$ cat config.mk
export PLATFORM = ihp-sg13g2
export DESIGN_NAME = global_reset_sequencer
export DESIGN_NICKNAME = d
export VERILOG_FILES = /design/src/rtl/global_reset_pkg.sv /design/src/rtl/reset_lock_sync.sv /design/src/rtl/global_reset_sequencer.sv
export SDC_FILE = /design/constraint.sdc
export NUM_CORES = 1
export LEC_CHECK = 0
export ABC_AREA = 1
export BUFFER_PORTS_ARGS = -buffer_cell sg13g2_buf_2
export CORE_UTILIZATION = 40
export DETAILED_ROUTE_END_ITERATION = 16
export GPL_TIMING_DRIVEN = 0
export SLEW_MARGIN = 20
export SYNTH_ARGS = -nofsm -noshare
export SYNTH_HDL_FRONTEND = slang
export SYNTH_SLANG_ARGS = --single-unit
$ cat constraint.sdc
create_clock -name iCLOCK -period 1.6 [get_ports iCLOCK]
set_input_delay 0.08 -clock iCLOCK [delete_from_list [all_inputs] [get_ports iCLOCK]]
set_output_delay 0.08 -clock iCLOCK [all_outputs]
set_load 0.01 [all_outputs]
$ cat src/rtl/global_reset_pkg.sv
// Purpose: shared types and defaults for the global reset sequencer.
// Latency: n/a (declarations only).
// Backpressure: n/a.
//
// Holds the sequencer state enum, the default timing constants and the
// helper that sizes the shared cycle counter.
package global_reset_pkg;

    // PLL lock stabilisation time, release stagger and soft-reset hold, in clock cycles.
    localparam int DEF_STABLE_CYCLES    = 1024;
    localparam int DEF_STAGGER_CYCLES   = 16;
    localparam int DEF_SOFT_HOLD_CYCLES = 64;

    typedef enum logic [2:0] {
        WAIT_LOCK = 3'd0,
        STABILIZE = 3'd1,
        RELEASE   = 3'd2,
        RUN       = 3'd3,
        SOFT_HOLD = 3'd4
    } seqState_t;

    // The counter never exceeds (longest interval - 1). The release window
    // spans three stagger intervals, so it competes with the other two
    // parameters for the largest span.
    function automatic int counterWidth(input int stableCycles,
                                        input int staggerCycles,
                                        input int softHoldCycles);
        int longest;
        longest = stableCycles;
        if (3 * staggerCycles > longest) longest = 3 * staggerCycles;
        if (softHoldCycles > longest) longest = softHoldCycles;
        if (longest < 2) longest = 2;
        return $clog2(longest);
    endfunction

endpackage

$ cat src/rtl/reset_lock_sync.sv
// Purpose: two-flop synchronizer bringing the asynchronous PLL lock flag into the clock domain.
// Latency: input sampled at edge N is visible on syncOut after edge N+1.
// Backpressure: none; free-running.
//
// Ports:
//   clk      - sampling clock
//   rstN     - asynchronous active-low clear of both flops
//   asyncIn  - level from another clock domain
//   syncOut  - synchronized level
module reset_lock_sync (
    input  logic clk,
    input  logic rstN,
    input  logic asyncIn,
    output logic syncOut
);

    logic meta;

    always_ff @(posedge clk or negedge rstN) begin
        if (!rstN) begin
            meta    <= 1'b0;
            syncOut <= 1'b0;
        end else begin
            meta    <= asyncIn;
            syncOut <= meta;
        end
    end

endmodule

$ cat src/rtl/global_reset_sequencer.sv
// Purpose: sequences per-domain reset release after PLL lock, with soft reset and lock-loss recovery.
// Latency: PLL lock change acts on the FSM two edges after it is sampled; all outputs are registered.
// Backpressure: none; soft-reset requests outside RUN are ignored, not queued.
//
// Ports:
//   iCLOCK           - 50 MHz main clock, rising edge
//   inRESET          - asynchronous active-low reset
//   iPLL_LOCK        - PLL locked flag, asynchronous to iCLOCK
//   iSOFT_RESET_REQ  - level-sampled soft-reset request, honoured only in RUN
//   onRESET_VGA/ASMI/MMC/MAIN - active-low domain resets, released in that order
//   oRESET_DONE      - high while every domain reset is released
//   oLOCK_LOSS_COUNT - saturating count of lock losses seen after WAIT_LOCK
module global_reset_sequencer
    import global_reset_pkg::*;
#(
    parameter int P_STABLE_CYCLES    = DEF_STABLE_CYCLES,
    parameter int P_STAGGER_CYCLES   = DEF_STAGGER_CYCLES,
    parameter int P_SOFT_HOLD_CYCLES = DEF_SOFT_HOLD_CYCLES
) (
    input  logic       iCLOCK,
    input  logic       inRESET,
    input  logic       iPLL_LOCK,
    input  logic       iSOFT_RESET_REQ,
    output logic       onRESET_VGA,
    output logic       onRESET_ASMI,
    output logic       onRESET_MMC,
    output logic       onRESET_MAIN,
    output logic       oRESET_DONE,
    output logic [7:0] oLOCK_LOSS_COUNT
);

    localparam int CNT_W = counterWidth(P_STABLE_CYCLES, P_STAGGER_CYCLES, P_SOFT_HOLD_CYCLES);

    // Counter values at which each event fires. The counter is cleared on
    // the entry edge, so an event N edges after entry fires at count N-1.
    localparam logic [CNT_W-1:0] STABLE_LAST = CNT_W'(P_STABLE_CYCLES - 1);
    localparam logic [CNT_W-1:0] HOLD_LAST   = CNT_W'(P_SOFT_HOLD_CYCLES - 1);
    localparam logic [CNT_W-1:0] ASMI_AT     = CNT_W'(P_STAGGER_CYCLES - 1);
    localparam logic [CNT_W-1:0] MMC_AT      = CNT_W'(2 * P_STAGGER_CYCLES - 1);
    localparam logic [CNT_W-1:0] MAIN_AT     = CNT_W'(3 * P_STAGGER_CYCLES - 1);
    localparam logic [CNT_W-1:0] CNT_ONE     = CNT_W'(1);

    logic             sLock;
    seqState_t        state;
    logic [CNT_W-1:0] counter;

    reset_lock_sync uLockSync (
        .clk     (iCLOCK),
        .rstN    (inRESET),
        .asyncIn (iPLL_LOCK),
        .syncOut (sLock)
    );

    always_ff @(posedge iCLOCK or negedge inRESET) begin
        if (!inRESET) begin
            state            <= WAIT_LOCK;
            counter          <= '0;
            onRESET_VGA      <= 1'b0;
            onRESET_ASMI     <= 1'b0;
            onRESET_MMC      <= 1'b0;
            onRESET_MAIN     <= 1'b0;
            oRESET_DONE      <= 1'b0;
            oLOCK_LOSS_COUNT <= 8'd0;
        end else if (state != WAIT_LOCK && !sLock) begin
            // Lock loss outranks soft reset and any counter expiry.
            state        <= WAIT_LOCK;
            counter      <= '0;
            onRESET_VGA  <= 1'b0;
            onRESET_ASMI <= 1'b0;
            onRESET_MMC  <= 1'b0;
            onRESET_MAIN <= 1'b0;
            oRESET_DONE  <= 1'b0;
            if (oLOCK_LOSS_COUNT != 8'hFF) begin
                oLOCK_LOSS_COUNT <= oLOCK_LOSS_COUNT + 8'd1;
            end
        end else begin
            case (state)
                WAIT_LOCK: begin
                    onRESET_VGA  <= 1'b0;
                    onRESET_ASMI <= 1'b0;
                    onRESET_MMC  <= 1'b0;
                    onRESET_MAIN <= 1'b0;
                    oRESET_DONE  <= 1'b0;
                    counter      <= '0;
                    if (sLock) begin
                        state <= STABILIZE;
                    end
                end

                STABILIZE: begin
                    if (counter == STABLE_LAST) begin
                        state       <= RELEASE;
                        counter     <= '0;
                        onRESET_VGA <= 1'b1;
                    end else begin
                        counter <= counter + CNT_ONE;
                    end
                end

                RELEASE: begin
                    if (counter == ASMI_AT) onRESET_ASMI <= 1'b1;
                    if (counter == MMC_AT)  onRESET_MMC  <= 1'b1;
                    if (counter == MAIN_AT) begin
                        onRESET_MAIN <= 1'b1;
                        oRESET_DONE  <= 1'b1;
                        state        <= RUN;
                        counter      <= '0;
                    end else begin
                        counter <= counter + CNT_ONE;
                    end
                end

                RUN: begin
                    counter <= '0;
                    if (iSOFT_RESET_REQ) begin
                        state        <= SOFT_HOLD;
                        onRESET_VGA  <= 1'b0;
                        onRESET_ASMI <= 1'b0;
                        onRESET_MMC  <= 1'b0;
                        onRESET_MAIN <= 1'b0;
                        oRESET_DONE  <= 1'b0;
                    end
                end

                SOFT_HOLD: begin
                    // PLL is still locked here, so skip straight to release.
                    if (counter == HOLD_LAST) begin
                        state       <= RELEASE;
                        counter     <= '0;
                        onRESET_VGA <= 1'b1;
                    end else begin
                        counter <= counter + CNT_ONE;
                    end
                end

                default: begin
                    state        <= WAIT_LOCK;
                    counter      <= '0;
                    onRESET_VGA  <= 1'b0;
                    onRESET_ASMI <= 1'b0;
                    onRESET_MMC  <= 1'b0;
                    onRESET_MAIN <= 1'b0;
                    oRESET_DONE  <= 1'b0;
                end
            endcase
        end
    end

endmodule

==> run summary, run 1 <==
The number of buffers inserted by port buffering came out at 16. Detailed placement ended at an HPWL of 2.90 mm. The leakage dissipation is 184 nW. The clock buffer count from CTS came out at 5. The worst hold slack after final layout is 0.0748 ns. The final route contains 1,032 vias.

The number of core rows came out at 19. The detailed-route DRC error count is 0. For this run, the number of Yosys warnings is 1.

The average via count per standard cell came out at 5.70. After routing, the total negative slack on setup checks comes to 0 ns. Dividing the detail-routed wire length by the instance count gives 20.2 microns. The number of max-fanout violations in the final report came out at 0. The maximum number of pins on one net before global-route repair came out at 9. The total grt overflow is 0.

The parity-gate share of the synthesized area counting xor and xnor cells came out at 3.06%. At the pin with the least slew margin, the transition time is 0.305 ns. For the final database, setup skew stands at 0.00407 ns.

The post-synthesis compound-gate area fraction is 7.12%. The worst pin sits at a relative slew slack of 87.8%. The top-level port count came out at 17. The worst hold path class is in -> reg.

The global-route track usage on Metal4 came out at 0%. The share of power burned in the clock network is 14.1%. The core region area is 5480 sq um. The part of the power in registers is 63.0%. Wires add up to 3.65 mm. The post-synthesis sequential element count is 27. The remaining antenna violation count came out at 0.

The number of nets in the layout came out at 186. In this run the deepest clock path goes through 2 buffers. The effective utilization at floorplan came out at 43.2%. The flow ran to the end, and the final reports show no timing, DRC or antenna violations. In the synthesized netlist, mux cells make up 0% of the area. The final count of negative-setup-slack endpoints is 0. The worst-case vdd ir drop came out at 5.91 mV. The startpoint-to-endpoint class of the critical path is reg -> reg. From synthesis to final layout, the design area changed by 11.6%. The maximum fanout encountered on the critical timing path is 6. In this run, the combinational gates consume 22.9% of the power. The post-synthesis instance area is 2370 sq um. At the worst endpoint, the arrival time is 1.51 ns. By area, the combinational part of the netlist is dominated by simple AND/OR/NAND/NOR gates. The worst setup path is launched from a flip-flop. The first-pass GRT wire length came out at 6.18 mm. At the worst endpoint, the required time is 1.68 ns. The Metal3 capacity usage during global routing is 7.42%. Setup repair after global routing left no endpoint under its margin. The post-synthesis average cell area is 15.5 sq um.

The number of nets produced by synthesis came out at 157. Clock tree synthesis selected as its root buffer the cell buf_4. The tap cell count came out at 0. The final max-slew violation count is 0.

The maximum level of the CTS H-tree came out at 2. The die footprint came out at 12,500 sq um. The number of antenna diodes came out at 0. The hold violation count in the final report came out at 0.

The number of gates resized after CTS was 0. The global-route Metal2 utilization came out at 10.5%. TritonCTS built the clock tree. The worst setup path is captured at a flip-flop. The share of the Yosys chip area taken by registers is 55.8%. The number of global-route vias before repair is 1,090. The post-synthesis share of cell area spent on and, or, nand and nor gates is 27.0%. The number of max-cap violations is 0. The achievable frequency is 0.698 GHz.

Summing internal, switching and leakage power gives 0.00181 W. The total routing resource utilization after global routing came out at 4.40%. The post-route clock period utilization is 89.5%. The initial antenna violation count came out at 0. The cell area power density is 686 nW/um^2. The internal power is 0.00137 W. The die outline height came out at 112 microns. In this run the most used layer during global routing was Metal2. The number of iterations in the first detailed-routing pass came out at 4. The post-route netlist has 14.4% of its cells at a drive strength greater than 1.

The horizontal die dimension is 112 microns. CTS saw 27 sinks. The switching power came out at 0.000448 W. The synthesized netlist contains 23 unique library cells.

Clock-pin slew was measured on the worst setup and hold paths at 0.05 ns. The synthesized instance count is 153. The violation count after the first detailed-routing iteration came out at 40. The switching share of total power came out at 24.7%. The routability congestion estimate from global placement is 0.469. The minimum clock period after layout came out at 1.43 ns. The clock latency on the worst-skew pair is 0.19 ns.
-- routing by layer --
layer   vias up  part of all wire (%)  routed length, microns
Metal1      572                     -                       -
Metal5        -                     0                       0
Metal2      453                    54                    1970
Metal3        7                    45                    1660
Metal4        0                  0.74                      27
-- Yosys cell counts --
| cell | number | area, sq um |
|---|---|---|
| nor4_1 | 1 | 10.9 |
| nor2b_1 | 2 | 18.1 |
| o21ai_1 | 4 | 36.3 |
| xnor2_1 | 4 | 58.1 |
| and3_1 | 1 | 12.7 |
| nor2_1 | 20 | 145 |
| nor3_2 | 2 | 32.7 |
| xor2_1 | 1 | 14.5 |
| nand2_2 | 2 | 21.8 |
| a22oi_1 | 1 | 10.8 |
| nand3_1 | 3 | 27.2 |
| a21oi_1 | 9 | 81.6 |
| nor3_1 | 10 | 90.7 |
| nand4_1 | 9 | 98.0 |
| and2_1 | 2 | 18.1 |
| a221oi_1 | 1 | 14.5 |
| inv_1 | 29 | 158 |
| dfrbpq_1 | 27 | 1320 |
| nand2_1 | 20 | 145 |
| a21o_1 | 2 | 25.4 |
| buf_1 | 1 | 7.26 |
| nand2b_1 | 1 | 9.07 |
| nor2_2 | 1 | 10.9 |
-- power by group through the flow --
stage,logic (W),clock network (W),registers [W]
finish,0.000416,0.000256,0.00114
global route,0.000483,0.000292,0.00115
CTS,0.000427,0.000262,0.00114
detailed placement,0.000425,0,0.00115
global placement,0.000415,0,0.00115
floorplan,0.000266,0,0.00116
-- registers in the layout, indices dropped and copies added (netlist names) --
| name | flops |
|---|---|
| counter | 10 |
| oLOCK_LOSS_COUNT | 8 |
| oRESET_DONE | 1 |
| onRESET_ASMI | 1 |
| onRESET_MMC | 1 |
| onRESET_VGA | 1 |
| state | 3 |
| uLockSync.meta | 1 |
| uLockSync.syncOut | 1 |
-- timing repair --
action | in CTS | in global routing
hold buffers | 1 | 0
hold endpoints to repair | 1 | 0
setup endpoints to repair | 0 | 3
setup buffers | 0 | 1
-- critical path, stage by stage (launching register included) --
cell and delay (ns):
dfrbpq_1 0.21, nand2_2 0.07, nor3_2 0.18, nand4_1 0.25, nor3_2 0.18, nand3_1 0.12, nand2_2 0.08, nand3_1 0.12
nand2_1 0.06, nand2_1 0.05
-- through the flow --
| stage | instance area, sq um | setup slack, ns | util (%) | cells |
|---|---|---|---|---|
| 2_1_floorplan | 2370 | 0.411 | - | 153 |
| 3_3_place_gp | 2510 | 0.219 | 45.9 | 169 |
| 3_5_place_dp | 2540 | 0.164 | 46.4 | 173 |
| 4_1_cts | 2640 | 0.152 | 48.1 | 180 |
| 5_1_grt | 2650 | 0.0233 | 48.3 | 181 |
| 6_report | 2650 | 0.168 | 48.3 | 181 |
-- kinds of logic (layout without fill, tap and decap cells) --
| logic type | count (synthesis) | in the layout |
|---|---|---|
| AOI/OAI and AO/OA | 17 | 17 |
| buffers and inverters | 30 | 58 |
| and+or+nand+nor | 74 | 74 |
| DFF | 27 | 27 |
| xor gates and xnor gates | 5 | 5 |
-- path summary, 6_finish.rpt --
kind                                                        end  cells after the start                     start  slack (ns)
worst min register to register      uLockSync.syncOut$_DFF_PN0_                      0  uLockSync.meta$_DFF_PN0_        0.20
worst max-delay path                       state[2]$_DFFE_PN0P_                      9      counter[0]$_DFF_PN0_        0.17
min in group asynchronous       oLOCK_LOSS_COUNT[4]$_DFFE_PN0P_                      2                   inRESET        0.23
worst min-delay path                       state[2]$_DFFE_PN0P_                      3           iSOFT_RESET_REQ        0.07
max in group asynchronous                  counter[4]$_DFF_PN0_                      3                   inRESET        0.99
worst max register to register             state[2]$_DFFE_PN0P_                      9      counter[0]$_DFF_PN0_        0.17
-- cell type report --
class                      instances  area (sq um)
clock buffer                       5          72.6
inverter                          29           158
buffer                             1          7.26
timing repair buffer              22           198
fill                             338          2840
multi-input combinational         96           882
sequential                        27          1320
clock inverter                     1          5.44
-- cells in the final DEF (no fill, tap or decap), drive strengths merged --
cell,Yosys,layout
inv,29,30
dfrbpq,27,27
buf,1,27
nand2,22,22
nor2,21,21
nor3,12,12
a21oi,9,9
nand4,9,9
o21ai,4,4
xnor2,4,4
nand3,3,3
and2,2,2
nor2b,2,2
a21o,2,2
and3,1,1
nand2b,1,1
a221oi,1,1
a22oi,1,1
xor2,1,1
nor4,1,1
dlygate4sd3,0,1
No activity file was read; power rests on OpenSTA's default activity.
==> run 2: changes to the inputs <==
ABC_AREA = not set   (was 1)
==> run 2 against run 1 <==
Design area is 0.55% lower. Synthesized cell count is 17% lower. Die area is 0.62% lower. Wire length is 3.6% lower. Sequential share of layout area is 0.28 points higher. Critical path type unchanged.
==> run summary, run 2 <==
The flow ran to the end, and the final reports show no timing, DRC or antenna violations. The post-synthesis instance area came out at 2350 sq um. The number of max-fanout violations in the final report came out at 0. Including well taps, the total number of placed cells is 149. The minimum clock period after layout is 1.22 ns. The total routing resource utilization after global routing is 4.43%. The final max-slew violation count came out at 0. The path class of the tightest hold or removal check is in -> reg.

The area of placed instances came out at 2540 sq um. The library cells used most frequently in the layout, excluding fill and tap cells, are 27 x dfrbpq_1, 16 x buf_2, 14 x nor2_1, 10 x nand2_1, 10 x xnor2_1. For this run, the number of Yosys warnings is 1. The top-level port count is 17.

Leaving out fill and tap cells, the most frequent cell in the layout is dfrbpq_1. The number of nets produced by synthesis came out at 131. The remaining antenna violation count came out at 0. The initial antenna violation count came out at 0. In this run the clock root is driven by a buf_4.

In the final timing run, aggregate negative setup slack is 0 ns. The maximum number of pins on one net before global-route repair came out at 9. Setup violations remaining at the end of the flow were counted as 0.

The clock latency on the worst-skew pair is 0.20 ns. The clock buffer count from CTS came out at 5. The achievable frequency is 0.821 GHz. The cell count of the worst hold path came out at 4.

The top cell type's share of synthesized area came out at 56.3%. The number of antenna diodes is 0. After synthesis, the netlist uses 29 different library cells. The slowest cell on the critical path is dfrbpq_1. Measured along the y axis, the die boundary spans 112 microns. The worst reg-to-reg setup slack is 0.38 ns.

The slew at the pin with the worst max-slew slack is 0.255 ns. The largest register by flop count is counter. The number of buffers between clock root and the deepest sink came out at 2. Traced cell by cell, the critical path runs through buf_4 > buf_1 > nor3_1 > or2_1 > a21oi_2 > nand4_1 > xnor2_1.

The most repeated cell in the gate-level netlist after synthesis is dfrbpq_1. The arrival time at the worst endpoint came out at 1.30 ns. The final design instance area without fill is 2630 sq um. Using the TritonRoute via totals, the vias-per-cell ratio works out to 5.97. The number of buffers inserted by port buffering came out at 16. The sum of routed wire length over all layers is 3.52 mm. The synthesized instance count came out at 127. The normalized max-slew margin is 89.8%. The violation count after the first detailed-routing iteration is 57.

The number of nets in the layout is 161. The tool flagged a number of max-cap violations equal to 0. The number of core rows is 19.

Summing over every cut layer, the via total after detailed routing is 932. The critical path runs through a total of 7 cells. The core region area came out at 5480 sq um.

After clock tree synthesis, the clock-pin slew on the worst setup and hold paths is 0.05 ns. The HPWL reported at the end of detailed placement came out at 2.64 mm. Among cell families on the critical path, the largest total delay comes from simple AND/OR/NAND/NOR gates. The register with the most flip-flops in the layout has 10 of them. The detailed-route DRC error count came out at 0. For this run, the leading register cell type out of synthesis is dfrbpq_1. In the post-synthesis netlist, the biggest area contributors are dfrbpq_1 56%, xnor2_1 6.2%, nor2_1 4.3%. The horizontal die dimension came out at 112 microns. The first global-routing pass estimated 6.08 mm of wire. After synthesis, the mean cell area works out to 18.5 sq um.

The maximum fanout encountered on the critical timing path is 8. The hold violation count in the final report was 0. Setup repair after global routing left no endpoint under its margin. Of all cell types, the one taking the most synthesized area is dfrbpq_1. TritonCTS built the clock tree. The Metal4 layer wire length in the routed design is 18 microns. The post-synthesis sequential element count is 27. The leakage dissipation came out at 189 nW. The number of iterations in the first detailed-routing pass is 4. The largest incremental delay on the critical path is 0.19 ns. The number of buffers and inverters on the critical path is 2.

The proportion of synthesized chip area in sequential cells came out at 56.3%. Counting the fill cells in the layout gives 322. The effective utilization at floorplan came out at 42.8%. STA classifies the critical path startpoint as a flip-flop. STA classifies the critical path endpoint as a flip-flop. By count the netlist is led by 27 x dfrbpq_1, 14 x nor2_1, 10 x nand2_1, 10 x xnor2_1. The clock skew after layout came out at 0.00469 ns. The maximum level of the CTS H-tree is 2. The startpoint-to-endpoint class of the critical path is reg -> reg. The cell area power density came out at 641 nW/um^2.

The flow inserted 0 tap cells. The routability congestion estimate from global placement came out at 0.468. In the final layout, the registers with the most flip-flops are counter: 10 flops, oLOCK_LOSS_COUNT: 8 flops, state: 3 flops. The die footprint is 12,500 sq um. The number of global-route vias before repair is 1,047. The total grt overflow is 0. Of the cells placed in the final design, the portion with a size suffix greater than 1 is 17.3%. The CTS sink count came out at 27. The routed wirelength normalized by instance count came out at 22.6 microns. The data required time at the worst endpoint is 1.68 ns.

The depth of the worst register-to-register path is 7. IR analysis of the VDD net gives a maximum drop of 4.80 mV. The routed length on Metal2 came out at 1.90 mm. The number of cells in the finished layout apart from fillers came out at 156. Gates resized during post-CTS repair numbered 0. After layout, the worst path uses 76.1% of the clock period. In the detailed route, the total length drawn on Metal3 is 1.60 mm.

Compared with the post-synthesis result, the final layout area differs by 12.1%. The worst hold slack after final layout is 0.147 ns.
## run 2: final timing paths
| check | start | to |
|---|---|---|
| setup / recovery | state[1]$_DFFE_PN0P_ | oLOCK_LOSS_COUNT[5]$_DFFE_PN0P_ |
| hold / removal | iSOFT_RESET_REQ | state[2]$_DFFE_PN0P_ |
| setup reg to reg | state[1]$_DFFE_PN0P_ | oLOCK_LOSS_COUNT[5]$_DFFE_PN0P_ |
| hold reg to reg | uLockSync.meta$_DFF_PN0_ | uLockSync.syncOut$_DFF_PN0_ |
| max in group asynchronous | inRESET | oLOCK_LOSS_COUNT[3]$_DFFE_PN0P_ |
| min in group asynchronous | inRESET | state[0]$_DFFE_PN0P_ |
## run 2: worst register-to-register path: stages, from the launching register on
cell and delay (ns):
dfrbpq_1 0.19, buf_4 0.09, buf_1 0.17, nor3_1 0.09
or2_1 0.14, a21oi_2 0.15, nand4_1 0.17, xnor2_1 0.11
## run 2: kinds of logic (layout without fill, tap and decap cells)
group / Yosys count / after routing / synth area share [%]
compound gates: 19 / 19 / 8.03
xor+xnor: 17 / 17 / 10.5
simple gates: 56 / 56 / 21.9
buf+inv: 7 / 36 / 2.47
flops: 27 / 27 / 56.3
mux: 1 / 1 / 0.773
## run 2: power by group
group / internal, W / total [W] / switching, W
registers: 0.00105 / 0.00112 / 0.0000679
logic: 0.000146 / 0.000308 / 0.000162
clock network: 0.000118 / 0.000258 / 0.000141
## run 2: timing repair
item,CTS,global route
setup buffers,0,0
hold buffers,1,0
hold endpoints to repair,1,0
## run 2: metal layers
metal	vias to the layer above	global-route usage, %	part of all wire, %
Metal1	514	-	-
Metal2	412	11.0	54
Metal3	6	7.19	45
Metal4	0	0	0.51
Metal5	-	0	0
## run 2: area by class of cell
class,count,area [sq um],area share [%]
Clock buffer,5,72.6,2.76
Clock inverter,1,5.44,0.207
Multi-Input combinational cell,93,967,36.8
Inverter,4,21.8,0.828
Timing Repair Buffer,23,205,7.79
Buffer,3,36.3,1.38
Sequential cell,27,1320,50.3
## run 2: per-stage QoR
step / setup WS [ns] / total power (W) / utilization [%]
after floorplan: 0.602 / 0.00132 / -
after CTS: 0.402 / 0.00170 / 48.0
after detailed placement: 0.410 / 0.00144 / 46.3
final: 0.382 / 0.00169 / 48.0
after global placement: 0.496 / 0.00142 / 45.5
after global routing: 0.259 / 0.00177 / 48.0
==> run 3: changes to the inputs <==
ABC_AREA = 1   (was not set)
clock period = 1.06 ns   (was 1.6 ns; I/O delays follow)
==> run 3 against run 2 <==
The flow now finishes with violations (setup timing). Design area grew 20%. Sequential power grew 57%. Worst setup slack worse by 0.58 ns. Wire length is 32% higher. Hold slack lost 0.10 ns. Clock skew is 0.0045 ns higher. Via count grew 36%. Global-route usage up 0.56 points. Cell count is 46% higher. Critical path depth is 2 higher. Largest cell class unchanged.
==> run summary, run 3 (synthesized netlist as in run 1, its figures left out) <==
The number of global-route vias before repair came out at 1,198. The average via count per standard cell came out at 5.60. The initial antenna violation count is 0.

The routability congestion estimate from global placement came out at 0.486. CTS built an H-tree with a depth of 2. The final layout contains routed wiring with a total length of 4.65 mm.

The number of nets in the layout came out at 230. The clock-pin transition on the worst setup and hold timing paths is 0.06 ns. The switching power came out at 0.000874 W. The uppermost signal routing layer after detailed routing is Metal4. Setup repair after global routing could not meet its margin everywhere. The clock latency on the worst-skew pair came out at 0.20 ns. The detailed-route DRC error count is 0. The startpoint identified for the worst hold timing path is iSOFT_RESET_REQ. The minimum clock period after layout came out at 1.25 ns. Per report_power, the combinational group accounts for 30.9% of the total. The startpoint-to-endpoint class of the critical path is reg -> reg. The effective utilization at floorplan came out at 43.2%. The setup check on the worst reg-to-reg path leaves a slack of -0.19 ns. The accumulated negative setup slack is -0.760 ns. The CTS sink count is 27. The kind of launch point of the worst setup path is a flip-flop.

Sequential cells account for 55.6% of the total power. The number of max-cap violations is 0. The remaining antenna violation count came out at 0.

The worst register-to-register path ends at state[2]$_DFFE_PN0P_. The die outline height is 112 microns. The worst-case vdd ir drop came out at 11.7 mV. The number of core rows came out at 19. The smallest setup slack after layout is -0.193 ns. The worst register-to-register path begins at counter[1]$_DFF_PN0_.

The tap cell count is 0. Per report_power, the clock group accounts for 13.5% of the total. The cell count of the worst hold path came out at 3. Setup violations remaining at the end of the flow were counted as 9. The core region area is 5480 sq um. The die footprint is 12,500 sq um. The violation count after the first detailed-routing iteration came out at 108. The final-layout fill cell count came out at 305. The number of flip-flops under the largest register name is 10.

The first-pass GRT wire length came out at 6.94 mm. Including well taps, the total number of placed cells is 174. The arrival time at the worst endpoint is 1.34 ns. The flow ran to the end, but the final reports show violations. The number of buffers between clock root and the deepest sink came out at 2. Ranked by flip-flop count, first place goes to counter. The largest registers in the layout are counter: 10 flops, oLOCK_LOSS_COUNT: 8 flops, state: 3 flops. The number of buffers inserted by port buffering came out at 16. In this run the clock root is driven by a buf_4. The clock buffer count from CTS is 5. The maximum number of pins on one net before global-route repair is 9.

The library cell used most frequently in the layout, excluding fill and tap cells, is buf_1. The repair_antennas step left the layout with diodes totalling 0. After global routing the overflow that remains totals 0. The clock skew after layout is 0.00921 ns. The kind of capture point of the worst setup path is a flip-flop.

The growth of design area from synthesis to finish came out at 32.7%. The switching share of total power came out at 27.6%. In this run the worst hold path is classified as in -> reg. For the pin with the worst max-slew slack, the measured transition is 0.243 ns. The data required time at the worst endpoint came out at 1.15 ns.

The hold violation count in the final report came out at 0. Summed over all cells, the static leakage comes to 161 nW. Detailed routing inserted a total of 1,271 vias. The library cells used most frequently in the layout, excluding fill and tap cells, are 45 x buf_1, 23 x buf_2, 22 x inv_1, 19 x dfrbpq_1. The die is 112 microns wide.

The HPWL reported at the end of detailed placement is 2.76 mm. Internal power comes to 0.00230 W. In this run the power density over the cells is 1010 nW/um^2. The final reports fail on setup timing.

The fraction of final layout cells with drive strength greater than 1 is 34.4%. The number of max-fanout violations in the final report is 0. The number of iterations in the first detailed-routing pass came out at 4. The worst hold slack after final layout came out at 0.0439 ns. The worst min-delay path endpoint is state[2]$_DFFE_PN0P_. Timing would allow up to 0.798 GHz. The depth of the worst register-to-register path is 9. The routed design uses 139 microns of Metal4 wire. The routed length on Metal2 came out at 2.71 mm. The post-route clock period utilization came out at 118%. For this run, the number of standard cells in the final layout without fillers is 227. Global routing consumed, over all layers together, 4.99% of the routing resources.

The total length of routed Metal3 wires came out at 1.80 mm. After detailed routing, the average wire length per cell comes to 20.5 microns. TritonCTS built the clock tree. The maximum fanout encountered on the critical timing path came out at 4. The top-level port count is 17.

The normalized max-slew margin came out at 90.3%. The final max-slew violation count is 0.
[run 3: cell count changes in the layout (fill, tap and decap cells not counted), sizes merged, moves of 2 or more]
cell,before,now
o21ai,7,4
nand2,11,22
and4,2,0
nand4,4,9
inv,5,30
or2,2,0
nand3,5,3
xnor2,10,4
xor2,7,1
nor2,14,21
nand2b,3,1
nor3,5,12
buf,30,73
[run 3: layout make-up]
class | count | area (sq um) | share of cell area (%)
plain buffers | 1 | 7.26 | 0.231
clock buffers | 7 | 87.1 | 2.77
clock inverters | 1 | 5.44 | 0.173
inverters | 29 | 176 | 5.60
multi-input cells | 96 | 1000 | 31.9
flip-flops and latches | 27 | 1340 | 42.5
repair buffers | 66 | 530 | 16.8
[run 3: metrics by stage]
step	power [W]	util [%]	worst slack, ns	instance area (sq um)
final	0.00317	57.4	-0.193	3140
after global routing	0.00334	57.4	-0.340	3140
after CTS	0.00296	53.0	-0.191	2910
after detailed placement	0.00241	47.0	-0.319	2580
after global placement	0.00239	46.3	-0.300	2540
after floorplan	0.00218	-	-0.123	2400
[run 3: power by group through the flow]
stage	sequential (W)	combinational [W]	clock, W
final	0.00176	0.000981	0.000427
after global routing	0.00177	0.00109	0.000475
after CTS	0.00174	0.000784	0.000434
after detailed placement	0.00176	0.000651	0
after global placement	0.00175	0.000640	0
after floorplan	0.00177	0.000415	0
[run 3: critical path, cell delays in order, from the launching register on]
cell      delay [ns]
dfrbpq_2        0.20
nand2_2         0.07
nor3_2          0.13
buf_2           0.13
nand4_1         0.14
nand2_1         0.07
a21o_1          0.15
buf_1           0.09
nand4_1         0.11
nand2_1         0.06
[run 3: what timing repair did]
| item | CTS | global route |
|---|---|---|
| setup buffers | 26 | 26 |
| endpoints found under the setup margin | 21 | 25 |
| hold buffers | 1 | 0 |
| pin swaps | 11 | 19 |
| gates resized for setup | 13 | 33 |
| hold endpoints to repair | 1 | 0 |
[run 3: worst max path at each step]
stage	startpoint	end	slack (ns)	depth (start not counted)
after global routing	counter[1]$_DFF_PN0_	state[0]$_DFFE_PN0P_	-0.34	9
final	counter[1]$_DFF_PN0_	state[2]$_DFFE_PN0P_	-0.19	9
after CTS	counter[0]$_DFF_PN0_	state[0]$_DFFE_PN0P_	-0.19	9
after global placement	state[2]$_DFFE_PN0P_	oRESET_DONE$_DFFE_PN0P_	-0.30	7
after floorplan	counter[1]$_DFF_PN0_	state[0]$_DFFE_PN0P_	-0.12	9
after detailed placement	state[2]$_DFFE_PN0P_	onRESET_MMC$_DFFE_PN0P_	-0.32	7
[run 3: metal layers]
metal   track usage [%]  vias up
Metal1                -      664
Metal2             13.3      569
Metal3             7.42       38
Metal4                0        0
Metal5                0        -
